[src/rtl/uart_tx_arbiter.sv]
// Round-robin arbiter sharing one UART_TX serializer between NUM_REQ byte sources.
// Sequences TX_DV, waits for TX_Done, inserts an optional gap and aborts via watchdog.
module uart_tx_arbiter #(
    parameter int unsigned NUM_REQ      = 4,
    parameter int unsigned GAP_CLKS     = 0,
    parameter int unsigned TIMEOUT_CLKS = 4096,
    // Reset value of the sent counter; nonzero only to reach the wrap point quickly.
    parameter logic [15:0] SENT_INIT    = 16'h0000
) (
    input  logic                   i_Clk,
    input  logic                   i_Rst,
    input  logic [NUM_REQ-1:0]     i_Req,
    input  logic [8*NUM_REQ-1:0]   i_Req_Byte,
    output logic [NUM_REQ-1:0]     o_Ack,
    output logic [NUM_REQ-1:0]     o_Grant,
    output logic                   o_TX_DV,
    output logic [7:0]             o_TX_Byte,
    input  logic                   i_TX_Active,
    input  logic                   i_TX_Done,
    output logic                   o_Busy,
    output logic                   o_Timeout,
    output logic [15:0]            o_Sent_Count
);

    localparam int unsigned IDX_W = (NUM_REQ > 1) ? $clog2(NUM_REQ) : 1;
    localparam int unsigned WD_W  = (TIMEOUT_CLKS > 1) ? $clog2(TIMEOUT_CLKS) : 1;
    localparam int unsigned GAP_W = (GAP_CLKS > 1) ? $clog2(GAP_CLKS) : 1;

    typedef enum logic [1:0] {
        ST_IDLE,
        ST_LOAD,
        ST_WAIT_DONE,
        ST_GAP
    } state_t;

    state_t              state_q, state_d;
    logic [IDX_W-1:0]    gidx_q, gidx_d;
    logic [IDX_W-1:0]    last_q, last_d;
    logic [7:0]          byte_q, byte_d;
    logic [WD_W-1:0]     wd_q, wd_d;
    logic [GAP_W-1:0]    gap_q, gap_d;
    logic [15:0]         cnt_q, cnt_d;

    logic [7:0]          req_bytes [NUM_REQ];
    logic                pick_found;
    logic [IDX_W-1:0]    pick_idx;
    int unsigned         cand;
    logic [NUM_REQ-1:0]  grant_oh;

    // Busy status from the serializer is informational only.
    logic unused_tx_active;
    assign unused_tx_active = i_TX_Active;

    for (genvar k = 0; k < NUM_REQ; k++) begin : g_bytes
        assign req_bytes[k] = i_Req_Byte[8*k+7:8*k];
    end

    // First requester at or after last_q+1, wrapping; requester 0 wins right after reset.
    always_comb begin
        pick_found = 1'b0;
        pick_idx   = '0;
        cand       = 0;
        for (int unsigned off = 1; off <= NUM_REQ; off++) begin
            cand = (32'(last_q) + off) % NUM_REQ;
            if (!pick_found && i_Req[IDX_W'(cand)]) begin
                pick_found = 1'b1;
                pick_idx   = IDX_W'(cand);
            end
        end
    end

    always_comb begin
        grant_oh         = '0;
        grant_oh[gidx_q] = 1'b1;
    end

    always_ff @(posedge i_Clk or posedge i_Rst) begin
        if (i_Rst) begin
            state_q <= ST_IDLE;
            gidx_q  <= '0;
            last_q  <= IDX_W'(NUM_REQ - 1);
            byte_q  <= '0;
            wd_q    <= '0;
            gap_q   <= '0;
            cnt_q   <= SENT_INIT;
        end else begin
            state_q <= state_d;
            gidx_q  <= gidx_d;
            last_q  <= last_d;
            byte_q  <= byte_d;
            wd_q    <= wd_d;
            gap_q   <= gap_d;
            cnt_q   <= cnt_d;
        end
    end

    always_comb begin
        state_d   = state_q;
        gidx_d    = gidx_q;
        last_d    = last_q;
        byte_d    = byte_q;
        wd_d      = wd_q;
        gap_d     = gap_q;
        cnt_d     = cnt_q;
        o_TX_DV   = 1'b0;
        o_Ack     = '0;
        o_Grant   = '0;
        o_Timeout = 1'b0;

        unique case (state_q)
            ST_IDLE: begin
                if (pick_found) begin
                    gidx_d  = pick_idx;
                    byte_d  = req_bytes[pick_idx];
                    state_d = ST_LOAD;
                end
            end
            ST_LOAD: begin
                o_TX_DV = 1'b1;
                o_Ack   = grant_oh;
                o_Grant = grant_oh;
                last_d  = gidx_q;
                wd_d    = '0;
                state_d = ST_WAIT_DONE;
            end
            ST_WAIT_DONE: begin
                o_Grant = grant_oh;
                // Done takes precedence over a watchdog expiry in the same clock.
                if (i_TX_Done) begin
                    cnt_d   = cnt_q + 16'd1;
                    gap_d   = '0;
                    state_d = (GAP_CLKS == 0) ? ST_IDLE : ST_GAP;
                end else if (TIMEOUT_CLKS != 0 && wd_q == WD_W'(TIMEOUT_CLKS - 1)) begin
                    o_Timeout = 1'b1;
                    state_d   = ST_IDLE;
                end else if (TIMEOUT_CLKS != 0) begin
                    wd_d = wd_q + 1'b1;
                end
            end
            ST_GAP: begin
                o_Grant = grant_oh;
                if (gap_q == GAP_W'(GAP_CLKS - 1)) begin
                    state_d = ST_IDLE;
                end else begin
                    gap_d = gap_q + 1'b1;
                end
            end
            default: state_d = ST_IDLE;
        endcase
    end

    assign o_TX_Byte    = byte_q;
    assign o_Busy       = (state_q != ST_IDLE);
    assign o_Sent_Count = cnt_q;

endmodule

[config.mk]
export PLATFORM = ihp-sg13g2
export DESIGN_NAME = uart_tx_arbiter
export DESIGN_NICKNAME = d
export VERILOG_FILES = /design/src/rtl/uart_tx_arbiter.sv
export SDC_FILE = /design/constraint.sdc
export NUM_CORES = 1
export LEC_CHECK = 0
export BUFFER_PORTS_ARGS = -buffer_cell sg13g2_buf_2
export CAP_MARGIN = 20
export CORE_MARGIN = 25
export CORE_UTILIZATION = 52
export DETAILED_ROUTE_END_ITERATION = 10
export PLACE_DENSITY_LB_ADDON = 0.05
export SLEW_MARGIN = 20
export SYNTH_ARGS = -nofsm -noshare
export SYNTH_HDL_FRONTEND = slang
export SYNTH_SLANG_ARGS = --single-unit
[constraint.sdc]
create_clock -name i_Clk -period 1.8 [get_ports i_Clk]
set_clock_uncertainty 0.15 [all_clocks]
set_input_delay 0 -clock i_Clk [delete_from_list [all_inputs] [get_ports i_Clk]]
set_output_delay 0 -clock i_Clk [all_outputs]
set_load 0.01 [all_outputs]
==> results of run 1 <==
layer usage:
layer,track usage,routed length (microns),vias up
Metal1,-,-,1074
Metal2,0.173,4990,894
Metal3,0.0972,3910,65
Metal4,0.000940,380,0
Metal5,0,0,-
cells by family after synthesis:
| family | Yosys count |
|---|---|
| AO/OA/AOI/OAI | 33 |
| XOR/XNOR | 18 |
| buffers and inverters | 14 |
| flip-flops | 43 |
| multiplexers | 20 |
| AND/OR/NAND/NOR | 97 |
sequential cells by signal, summed over array words and instances, names as in the netlist:
name / flops
gap_q: 1
gidx_q: 2
last_q: 2
o_Sent_Count: 16
o_TX_Byte: 8
state_q: 2
wd_q: 12
power breakdown:
part,switching [W],internal [W]
combinational,0.000486,0.000525
sequential,0.000150,0.00165
clock,0.000208,0.000192
worst max-delay path: stages, from the launching register on:
cell,delay [ns]
dfrbpq_1,0.24
nand2_1,0.12
nor3_2,0.13
and3_1,0.20
and4_1,0.24
buf_2,0.14
nand4_1,0.14
xnor2_1,0.11
cell type report:
| type | instances | area (sq um) | area share |
|---|---|---|---|
| clock buffer | 9 | 131 | 0.0238 |
| sequential | 43 | 2110 | 0.384 |
| inverter | 9 | 49.0 | 0.00892 |
| timing repair buffer | 126 | 1370 | 0.249 |
| clock inverter | 5 | 27.2 | 0.00496 |
| multi-input combinational | 168 | 1810 | 0.330 |
cells in the mapped netlist:
library cell / instances / area [sq um]
nor2b_1: 2 / 18.1
a22oi_1: 10 / 108
and2_1: 2 / 18.1
a21oi_1: 4 / 36.3
buf_4: 1 / 14.5
nand2_1: 30 / 218
xnor2_1: 13 / 189
inv_1: 9 / 49.0
nor3_2: 1 / 16.3
nor2_1: 16 / 116
a21o_1: 3 / 38.1
buf_2: 2 / 18.1
o21ai_1: 16 / 145
nor3_1: 3 / 27.2
nor2b_2: 1 / 12.7
nor4_1: 1 / 10.9
nand4_1: 4 / 43.5
dfrbpq_1: 43 / 2110
buf_1: 2 / 14.5
mux2_1: 19 / 345
nand2b_1: 14 / 127
and3_1: 2 / 25.4
nand2b_2: 1 / 14.5
xor2_1: 5 / 72.6
nand3_1: 14 / 127
nor4_2: 1 / 21.8
nand3b_1: 1 / 12.7
mux2_2: 1 / 20.0
or2_1: 2 / 18.1
and4_1: 2 / 29.0
path summary, 6_finish.rpt:
check                            startpoint          endpoint  slack (ns)  depth (start not counted)
hold reg to reg            o_Sent_Count[15]  o_Sent_Count[15]        0.14                          1
setup reg to reg                 state_q[1]  o_Sent_Count[11]        0.22                          7
min in group i_Clk                 i_Req[0]        state_q[0]        0.03                          4
hold / removal                        i_Rst          wd_q[10]        0.03                          3
setup / recovery                 state_q[1]  o_Sent_Count[11]        0.22                          7
max in group asynchronous             i_Rst      o_TX_Byte[2]        1.16                          4
per-stage QoR:
stage	total power [W]	worst slack, ns	util
4_1_cts	0.00319	0.0501	0.752
3_5_place_dp	0.00275	0.219	0.657
6_report	0.00321	0.215	0.756
5_1_grt	0.00338	0.0733	0.756
3_3_place_gp	0.00272	0.261	0.657
2_1_floorplan	0.00237	0.419	-
repair_timing:
action | in CTS | in global routing
hold buffers | 33 | 0
hold endpoints to repair | 17 | 0
setup buffers | 0 | 3
setup endpoints to repair | 0 | 2
==> metrics.md, run 1 <==
| Metric | Value |
|---|---|
| Status | `finished, final reports clean` |
| Final hold violations | `0` |
| Gates resized, CTS repair | `0` |
| Die height | `138 microns` |
| Antenna-violating nets left | `0` |
| FILL cells | `between 300 and 400` |
| Drt total wl | `slightly above 9 mm` |
| Total negative slack | `0 ns` |
| Sequential-to-total area share from yosys stat | `0.525` |
| XOR/XNOR Fraction of Synth Area | `0.0651` |
| Die Wd | `~140 microns` |
| # Taps | `0` |
| Simple-gate share of the synthesized area | `0.213` |
| Max-slew violation count | `0` |
| Critical path class | `reg2reg` |
| Antenna Cells | `0` |
| Synth-to-Final Area Change | `36.8%` |
| Clock period minus worst slack | `1.58 ns` |
| Vias/cell | `~5.6` |
| Drt drc | `0` |
| Fin cells | `360` |
| Initial Util | `0.552` |
| Die footprint | `about 0.019 sq mm` |
| Worst-path clk slew | `around 0.05 ns` |
| Hpwl dp | `roughly 6.5 mm` |
| Grt ovf | `0` |
| H-tree depth | `3` |
| Largest net degree at the start of global routing | `9` |
| Fmax | `~0.63 GHz` |
| Core ar. | `~0.0073 sq mm` |
| Commonest non-fill, non-tap cells in the layout | `75 x buf_2, 43 x dfrbpq_1, 33 x dlygate4sd3_1` |
| Vias in the first global route | `between 2,000 and 2,500` |
| Startpoint Class | `register` |
| DRT Pass-1 Iters | `4` |
| Rel. slew slack | `0.899` |
| Gate Count Post-Synth | `around 230` |
| Post-route cell area | `0.00549 sq mm` |
| Multiplexer share of the synthesized area | `0.0909` |
| Fin Hold WS | `between 0.02 and 0.03 ns` |
| Placed cell area | `0.00477 sq mm` |
| RSZ-0062 raised after global routing | `no` |
| Post-Syn Nets | `~270` |
| Synth Area per Inst | `17.8 sq um` |
| Ratio of cells with drive above 1 in the final layout | `0.250` |
| 1st-iter DRT viols | `between 100 and 150` |
| Largest family of logic cells by synthesized area | `simple AND/OR/NAND/NOR gates` |
| CTS tree | `built` |
| Final #Nets | `a little under 400` |
| Initial antenna violation count | `0` |
| HP Class | `in2async` |
| Crit path max fanout | `7` |
| LEAKAGE | `155 nW` |
| Most common cell after layout, fill and taps aside | `buf_2` |
| Drt wl/cell | `between 20 and 30 microns` |
| Yosys cell types | `30` |
| TritonCTS Buffers | `9` |
| Worst EP required | `1.76 ns` |
| Setup crit end kind | `register` |
| Worst-Margin Slew | `roughly 0.25 ns` |
| Period utilisation layout | `0.881` |
| Root Driver | `buf_4` |
| Clock Tree Buf Depth | `2` |
| Worst skew pair latency | `approximately 0.23 ns` |
| First-pass GRT wire length | `about 14 mm` |
| Post-synthesis compound-gate area fraction | `0.0817` |
| Crit path arrival time | `1.55 ns` |
| Pwr dens | `a little under 600 mW/mm^2` |
| Yosys warnings | `1` |
| I/O Buffers | `73` |
| Max_cap viols | `0` |
| Routability cong. | `0.538` |
| #FFs+latches synth | `43` |
| GRT Total Usage | `0.0657` |
| Mapped Area | `0.00401 sq mm` |
| Max-fanout violation count | `0` |
| Final setup viols | `0` |
| Vias | `about 2,000` |
| Ports | `between 70 and 80` |
| Worst VDD drop | `5.56 mV` |
| Total placed cells including tap cells | `between 300 and 400` |
| Num rows | `22` |
| Sink Count | `43` |
Power figures use the tool's default switching activity.
==> inputs of run 2 (changes only) <==
--- a/config.mk
+++ b/config.mk
@@ -10,7 +10,7 @@
 export CORE_MARGIN = 25
 export CORE_UTILIZATION = 52
 export DETAILED_ROUTE_END_ITERATION = 10
-export PLACE_DENSITY_LB_ADDON = 0.05
+export PLACE_DENSITY = 0.88
 export SLEW_MARGIN = 20
 export SYNTH_ARGS = -nofsm -noshare
 export SYNTH_HDL_FRONTEND = slang
==> metrics.md, run 2 (synthesis results as in run 1) <==
| Metric | Value |
|---|---|
| Die footprint | `0.0190 sq mm (unchanged)` |
| Max reg flops | `16 (unchanged)` |
| Crit path arrival time | `1.67 ns (was 1.55 ns)` |
| Fmax | `0.584 GHz (was 0.631 GHz)` |
| Most common cell after layout, fill and taps aside | `buf_2 (unchanged)` |
| Hpwl dp | `6.71 mm (was 6.49 mm)` |
| CP peak stage delay | `0.40 ns (was 0.24 ns)` |
| Max_cap viols | `0 (unchanged)` |
| Metal3 Usage GRT | `0.0957 (was 0.0972)` |
| Ports | `75 (unchanged)` |
| Vias in the first global route | `2,079 (was 2,070)` |
| Pwr dens | `592 mW/mm^2 (was 585 mW/mm^2)` |
| Max-slew violation count | `0 (unchanged)` |
| Worst setup path startpoint | `last_q[1] (was state_q[1])` |
| Clock period minus worst slack | `1.71 ns (was 1.58 ns)` |
| Final #Nets | `404 (was 397)` |
| Crit path cell chain | `mux2_1 > a22oi_1 > o21ai_1 > buf_4 > buf_1 > mux2_1 > dlygate4sd3_1 > nand2b_1 > nand2_1 (was nand2_1 > nor3_2 > and3_1 > and4_1 > buf_2 > nand4_1 > xnor2_1)` |
| First-pass GRT wire length | `15.0 mm (was 14.0 mm)` |
| Largest net degree at the start of global routing | `9 (unchanged)` |
| Sink Count | `43 (unchanged)` |
| Antenna Cells | `0 (unchanged)` |
| Worst EP required | `1.76 ns (about the same)` |
| Most crowded layer after global routing | `Metal2 (unchanged)` |
| Period utilisation layout | `0.951 (was 0.881)` |
| GRT Total Usage | `0.0715 (was 0.0657)` |
| Die height | `138 microns (unchanged)` |
| Final setup viols | `0 (unchanged)` |
| 1st-iter DRT viols | `182 (was 149)` |
| Vias | `2,146 (was 2,033)` |
| Drt drc | `0 (unchanged)` |
| Global Route Metal4 Usage | `0.00447 (was 0.000940)` |
| Root Driver | `buf_4 (unchanged)` |
| R2R setup slack | `0.09 ns (was 0.22 ns)` |
| Routability cong. | `0.571 (was 0.538)` |
| FF-to-FF End | `o_TX_Byte[1] (was o_Sent_Count[11])` |
| CTS tree | `built (unchanged)` |
| Worst-Margin Slew | `0.302 ns (was 0.252 ns)` |
| Rel. slew slack | `0.880 (was 0.899)` |
| # Taps | `0 (unchanged)` |
| GR Util Metal2 | `0.198 (was 0.173)` |
| Die Wd | `138 microns (unchanged)` |
| CP bufs+invs | `3 (was 1)` |
| Core ar. | `0.00726 sq mm (unchanged)` |
| Ratio of cells with drive above 1 in the final layout | `0.248 (was 0.250)` |
| Antenna-violating nets left | `0 (unchanged)` |
| Top cell by count, worst path | `mux2_1` |
| CP max-delay cell | `dlygate4sd3_1 (was dfrbpq_1)` |
| Status | `finished, final reports clean (unchanged)` |
| HP Class | `in2reg (was in2async)` |
| Worst skew pair latency | `0.23 ns (about the same)` |
| I/O Buffers | `73 (unchanged)` |
| Grt ovf | `0 (unchanged)` |
| DRT Pass-1 Iters | `4 (unchanged)` |
| Synth-to-Final Area Change | `38.6% (was 36.8%)` |
| Critical path class | `reg2reg (unchanged)` |
| Reg2reg start | `last_q[1] (was state_q[1])` |
| CP endpoint | `o_TX_Byte[1] (was o_Sent_Count[11])` |
| Max-fanout violation count | `0 (unchanged)` |
| Crit path max fanout | `7 (unchanged)` |
| Delay-heaviest family, CP | `buffers and inverters (was simple AND/OR/NAND/NOR gates)` |
| Vias/cell | `5.85 (was 5.65)` |
| Levels on crit path | `9 (was 7)` |
| Clock Tree Buf Depth | `2 (unchanged)` |
| Setup crit end kind | `register (unchanged)` |
| Worst VDD drop | `21.3 mV (was 5.56 mV)` |
| LEAKAGE | `157 nW (was 155 nW)` |
| Reg2Reg Depth | `9 (was 7)` |
| Commonest non-fill, non-tap cells in the layout | `74 x buf_2, 42 x dfrbpq_1, 36 x dlygate4sd3_1 (was 75 x buf_2, 43 x dfrbpq_1, 33 x dlygate4sd3_1)` |
| FILL cells | `280 (was 307)` |
| Total negative slack | `0 ns (unchanged)` |
| H-tree depth | `3 (unchanged)` |
| Drt total wl | `10.3 mm (was 9.28 mm)` |
| Initial Util | `0.552 (unchanged)` |
| Initial antenna violation count | `0 (unchanged)` |
| Util after Layout | `0.765 (was 0.756)` |
| Startpoint Class | `register (unchanged)` |
| Final hold violations | `0 (unchanged)` |
| Worst-path clk slew | `0.04 ns (was 0.05 ns)` |
| Drt wl/cell | `28.2 microns (was 25.8 microns)` |
| TritonCTS Buffers | `9 (unchanged)` |
| Num rows | `22 (unchanged)` |
[run 2: report_power, final]
group,switching [W],internal (W)
sequential,0.000147,0.00165
combinational,0.000521,0.000571
clock,0.000207,0.000192
total,0.000875,0.00241
[run 2: worst min path at each step]
stage | cells after the start | slack, ns | to | startpoint
after global routing | 5 | 0.05 | gidx_q[1] | i_Req[2]
after global placement | 1 | 0.1 | o_Sent_Count[0] | o_Sent_Count[0]
final | 5 | 0.04 | gidx_q[1] | i_Req[3]
after floorplan | 3 | 0.004 | wd_q[7] | i_TX_Done
after detailed placement | 1 | 0.1 | o_Sent_Count[0] | o_Sent_Count[0]
after CTS | 5 | 0.01 | gidx_q[1] | i_Req[2]
[run 2: worst min-delay path, stage by stage]
cell	delay (ns)
buf_2	0.07
or2_1	0.12
o21ai_1	0.06
nor2_1	0.05
a21o_1	0.08
[run 2: metrics by stage]
step           hold WS, ns  std cells  instance area (sq um)  setup WS (ns)  total power (W)
2_1_floorplan      0.00404        225                   4010          0.419          0.00237
3_3_place_gp        0.0969        310                   4760          0.264          0.00270
3_5_place_dp        0.0979        310                   4760          0.199          0.00274
4_1_cts             0.0149        360                   5500         0.0343          0.00323
5_1_grt             0.0506        367                   5560        -0.0132          0.00345
6_report            0.0402        367                   5560         0.0884          0.00329
[run 2: area by class of cell]
class                   instances  area (sq um)  area share
clock inverters                 5          27.2     0.00489
flip-flops and latches         43          2110       0.379
clock buffers                   9           131      0.0235
repair buffers                133          1430       0.258
multi-input cells             168          1810       0.326
inverters                       9          49.0     0.00881
[run 2: what timing repair did]
action	4_1_cts	5_1_grt
hold buffers	36	0
setup endpoints to repair	0	4
hold endpoints to repair	24	0
setup buffers	0	8
gates resized for setup	0	3
[run 2: metal layers]
layer / part of all wire / wire, microns
Metal2: 0.57 / 5920
Metal3: 0.37 / 3850
Metal4: 0.055 / 572
Metal5: 0 / 0
==> inputs of run 3 (changes only) <==
--- a/config.mk
+++ b/config.mk
@@ -5,12 +5,13 @@
 export SDC_FILE = /design/constraint.sdc
 export NUM_CORES = 1
 export LEC_CHECK = 0
+export ABC_CLOCK_PERIOD_IN_PS = 1800
 export BUFFER_PORTS_ARGS = -buffer_cell sg13g2_buf_2
 export CAP_MARGIN = 20
 export CORE_MARGIN = 25
 export CORE_UTILIZATION = 52
 export DETAILED_ROUTE_END_ITERATION = 10
-export PLACE_DENSITY = 0.88
+export PLACE_DENSITY = 0.81
 export SLEW_MARGIN = 20
 export SYNTH_ARGS = -nofsm -noshare
 export SYNTH_HDL_FRONTEND = slang
==> metrics.md, run 3 (synthesis results as in run 1) <==
| Metric | Value |
|---|---|
| Fin Hold WS | `0.0425 ns (was 0.0402 ns)` |
| DR WL Metal3 | `3.79 mm (was 3.85 mm)` |
| Final #Nets | `401 (was 404)` |
| Vias in the first global route | `2,086 (was 2,079)` |
| Ratio of cells with drive above 1 in the final layout | `0.247 (was 0.248)` |
| Pwr dens | `590 mW/mm^2 (was 592 mW/mm^2)` |
| Core ar. | `0.00726 sq mm (unchanged)` |
| CP max-delay cell | `dlygate4sd3_1 (unchanged)` |
| Total negative slack | `0 ns (unchanged)` |
| Drt wl/cell | `27.7 microns (was 28.2 microns)` |
| Drt total wl | `10.1 mm (was 10.3 mm)` |
| Util after Layout | `0.759 (was 0.765)` |
| Setup crit end kind | `register (unchanged)` |
| Hold Path Origin | `i_Req[2] (was i_Req[3])` |
| # Taps | `0 (unchanged)` |
| Ports | `75 (unchanged)` |
| I/O Buffers | `73 (unchanged)` |
| Final hold violations | `0 (unchanged)` |
| Delay-heaviest family, CP | `buffers and inverters (unchanged)` |
| Reg power frac | `0.557 (was 0.547)` |
| Fmax | `0.595 GHz (was 0.584 GHz)` |
| CTS tree | `built (unchanged)` |
| Worst VDD drop | `4.83 mV (was 21.3 mV)` |
| LEAKAGE | `155 nW (was 157 nW)` |
| HP Class | `in2reg (unchanged)` |
| Metal4 WL | `385 microns (was 572 microns)` |
| Crit path max fanout | `7 (unchanged)` |
| Num rows | `22 (unchanged)` |
| GRT Total Usage | `0.0704 (was 0.0715)` |
| Die footprint | `0.0190 sq mm (unchanged)` |
| Comb pwr share | `0.320 (was 0.332)` |
| Worst-Margin Slew | `0.282 ns (was 0.302 ns)` |
| Vias | `2,147 (was 2,146)` |
| Largest net degree at the start of global routing | `9 (unchanged)` |
| First-pass GRT wire length | `14.9 mm (was 15.0 mm)` |
| Antenna-violating nets left | `0 (unchanged)` |
| Multi-input gate area | `0.00181 sq mm (about the same)` |
| Max-fanout violation count | `0 (unchanged)` |
| Vias/cell | `5.90 (was 5.85)` |
| Sink Count | `43 (unchanged)` |
| Clk pwr share | `0.124 (was 0.121)` |
| Wl on Metal2 | `5.92 mm (about the same)` |
| DRT Pass-1 Iters | `5 (was 4)` |
| RSZ-0062 raised after global routing | `no` |
| Worst setup path startpoint | `last_q[1] (unchanged)` |
| CP bufs+invs | `2 (was 3)` |
| Commonest non-fill, non-tap cells in the layout | `75 x buf_2, 43 x dfrbpq_1, 34 x dlygate4sd3_1 (was 74 x buf_2, 42 x dfrbpq_1, 36 x dlygate4sd3_1)` |
| Max reg flops | `16 (unchanged)` |
| Clock period minus worst slack | `1.68 ns (was 1.71 ns)` |
| Worst EP required | `1.76 ns (about the same)` |
| H-tree depth | `3 (unchanged)` |
| Synth-to-Final Area Change | `37.4% (was 38.6%)` |
| Initial Util | `0.552 (unchanged)` |
| Root Driver | `buf_4 (unchanged)` |
| Most common cell after layout, fill and taps aside | `buf_2 (unchanged)` |
| Internal | `0.00237 W (was 0.00241 W)` |
| Drt drc | `0 (unchanged)` |
| Crit path cell chain | `mux2_1 > a22oi_1 > o21ai_1 > buf_2 > mux2_1 > a22oi_1 > dlygate4sd3_1 > nand2_1 (was mux2_1 > a22oi_1 > o21ai_1 > buf_4 > buf_1 > mux2_1 > dlygate4sd3_1 > nand2b_1 > nand2_1)` |
| Crit path arrival time | `1.64 ns (was 1.67 ns)` |
| Seq. cell area | `0.00211 sq mm (about the same)` |
| Critical path class | `reg2reg (unchanged)` |
| Final setup viols | `0 (unchanged)` |
| Clock Tree Buf Depth | `2 (unchanged)` |
| Worst skew pair latency | `0.22 ns (was 0.23 ns)` |
| P_sw | `0.000880 W (was 0.000875 W)` |
| Max-slew violation count | `0 (unchanged)` |
| Initial antenna violation count | `0 (unchanged)` |
| FILL cells | `297 (was 280)` |
| Startpoint Class | `register (unchanged)` |
| 1st-iter DRT viols | `160 (was 182)` |
| Max_cap viols | `0 (unchanged)` |
| CP peak stage delay | `0.39 ns (was 0.40 ns)` |
| Reg2reg start | `last_q[1] (unchanged)` |
| Status | `finished, final reports clean (unchanged)` |
| Worst-path clk slew | `0.05 ns (was 0.04 ns)` |
| Grt ovf | `0 (unchanged)` |
| Die Wd | `138 microns (unchanged)` |
| Routability cong. | `0.568 (was 0.571)` |
| Antenna Cells | `0 (unchanged)` |
| Period utilisation layout | `0.933 (was 0.951)` |
| Die height | `138 microns (unchanged)` |
| Rel. slew slack | `0.888 (was 0.880)` |
| Hpwl dp | `6.67 mm (was 6.71 mm)` |
| TritonCTS Buffers | `9 (unchanged)` |
| Sw frac | `0.270 (was 0.266)` |
-- run 3: worst min-delay path: stages --
cell	delay (ns)
buf_2	0.06
or2_1	0.12
o21ai_1	0.07
nor2_1	0.05
a21o_1	0.08
-- run 3: path summary, 6_finish.rpt --
| check | endpoint | slack, ns | cells after the start |
|---|---|---|---|
| worst max register to register | o_TX_Byte[2] | 0.12 | 8 |
| worst min-delay path | gidx_q[1] | 0.04 | 5 |
| max in group asynchronous | o_TX_Byte[3] | 0.75 | 5 |
| worst max-delay path | o_TX_Byte[2] | 0.12 | 8 |
| min in group asynchronous | o_Sent_Count[11] | 0.27 | 3 |
| worst min register to register | o_Sent_Count[15] | 0.14 | 1 |
-- run 3: metal layers --
layer,GRT usage,share of wire,vias to the layer above
Metal4,0,0.038,0
Metal5,0,0,-
Metal2,0.196,0.59,988
Metal3,0.0972,0.38,77
Metal1,-,-,1082
-- run 3: per-stage QoR --
stage               instance area, sq um  cells  worst slack, ns  total power, W
global route                        5520    364           0.0137         0.00342
detailed placement                  4760    311            0.169         0.00274
CTS                                 5470    359           0.0320         0.00320
floorplan                           4010    225            0.419         0.00237
global placement                    4760    311            0.249         0.00270
finish                              5520    364            0.120         0.00325
-- run 3: power by group through the flow --
stage / combinational [W] / sequential [W] / clock [W]
6_report: 0.00104 / 0.00181 / 0.000402
5_1_grt: 0.00113 / 0.00184 / 0.000448
4_1_cts: 0.000989 / 0.00180 / 0.000411
3_5_place_dp: 0.000915 / 0.00182 / 0
3_3_place_gp: 0.000893 / 0.00181 / 0
2_1_floorplan: 0.000564 / 0.00181 / 0
-- run 3: final cells by class --
cell class | instances | area share
flip-flops and latches | 43 | 0.382
clock inverters | 5 | 0.00493
repair buffers | 130 | 0.252
clock buffers | 9 | 0.0237
multi-input cells | 168 | 0.329
inverters | 9 | 0.00888
-- run 3: repair_timing --
action,4_1_cts,5_1_grt
setup buffers,0,5
hold endpoints to repair,19,0
resized for setup,0,2
setup endpoints to repair,0,2
hold buffers,34,0
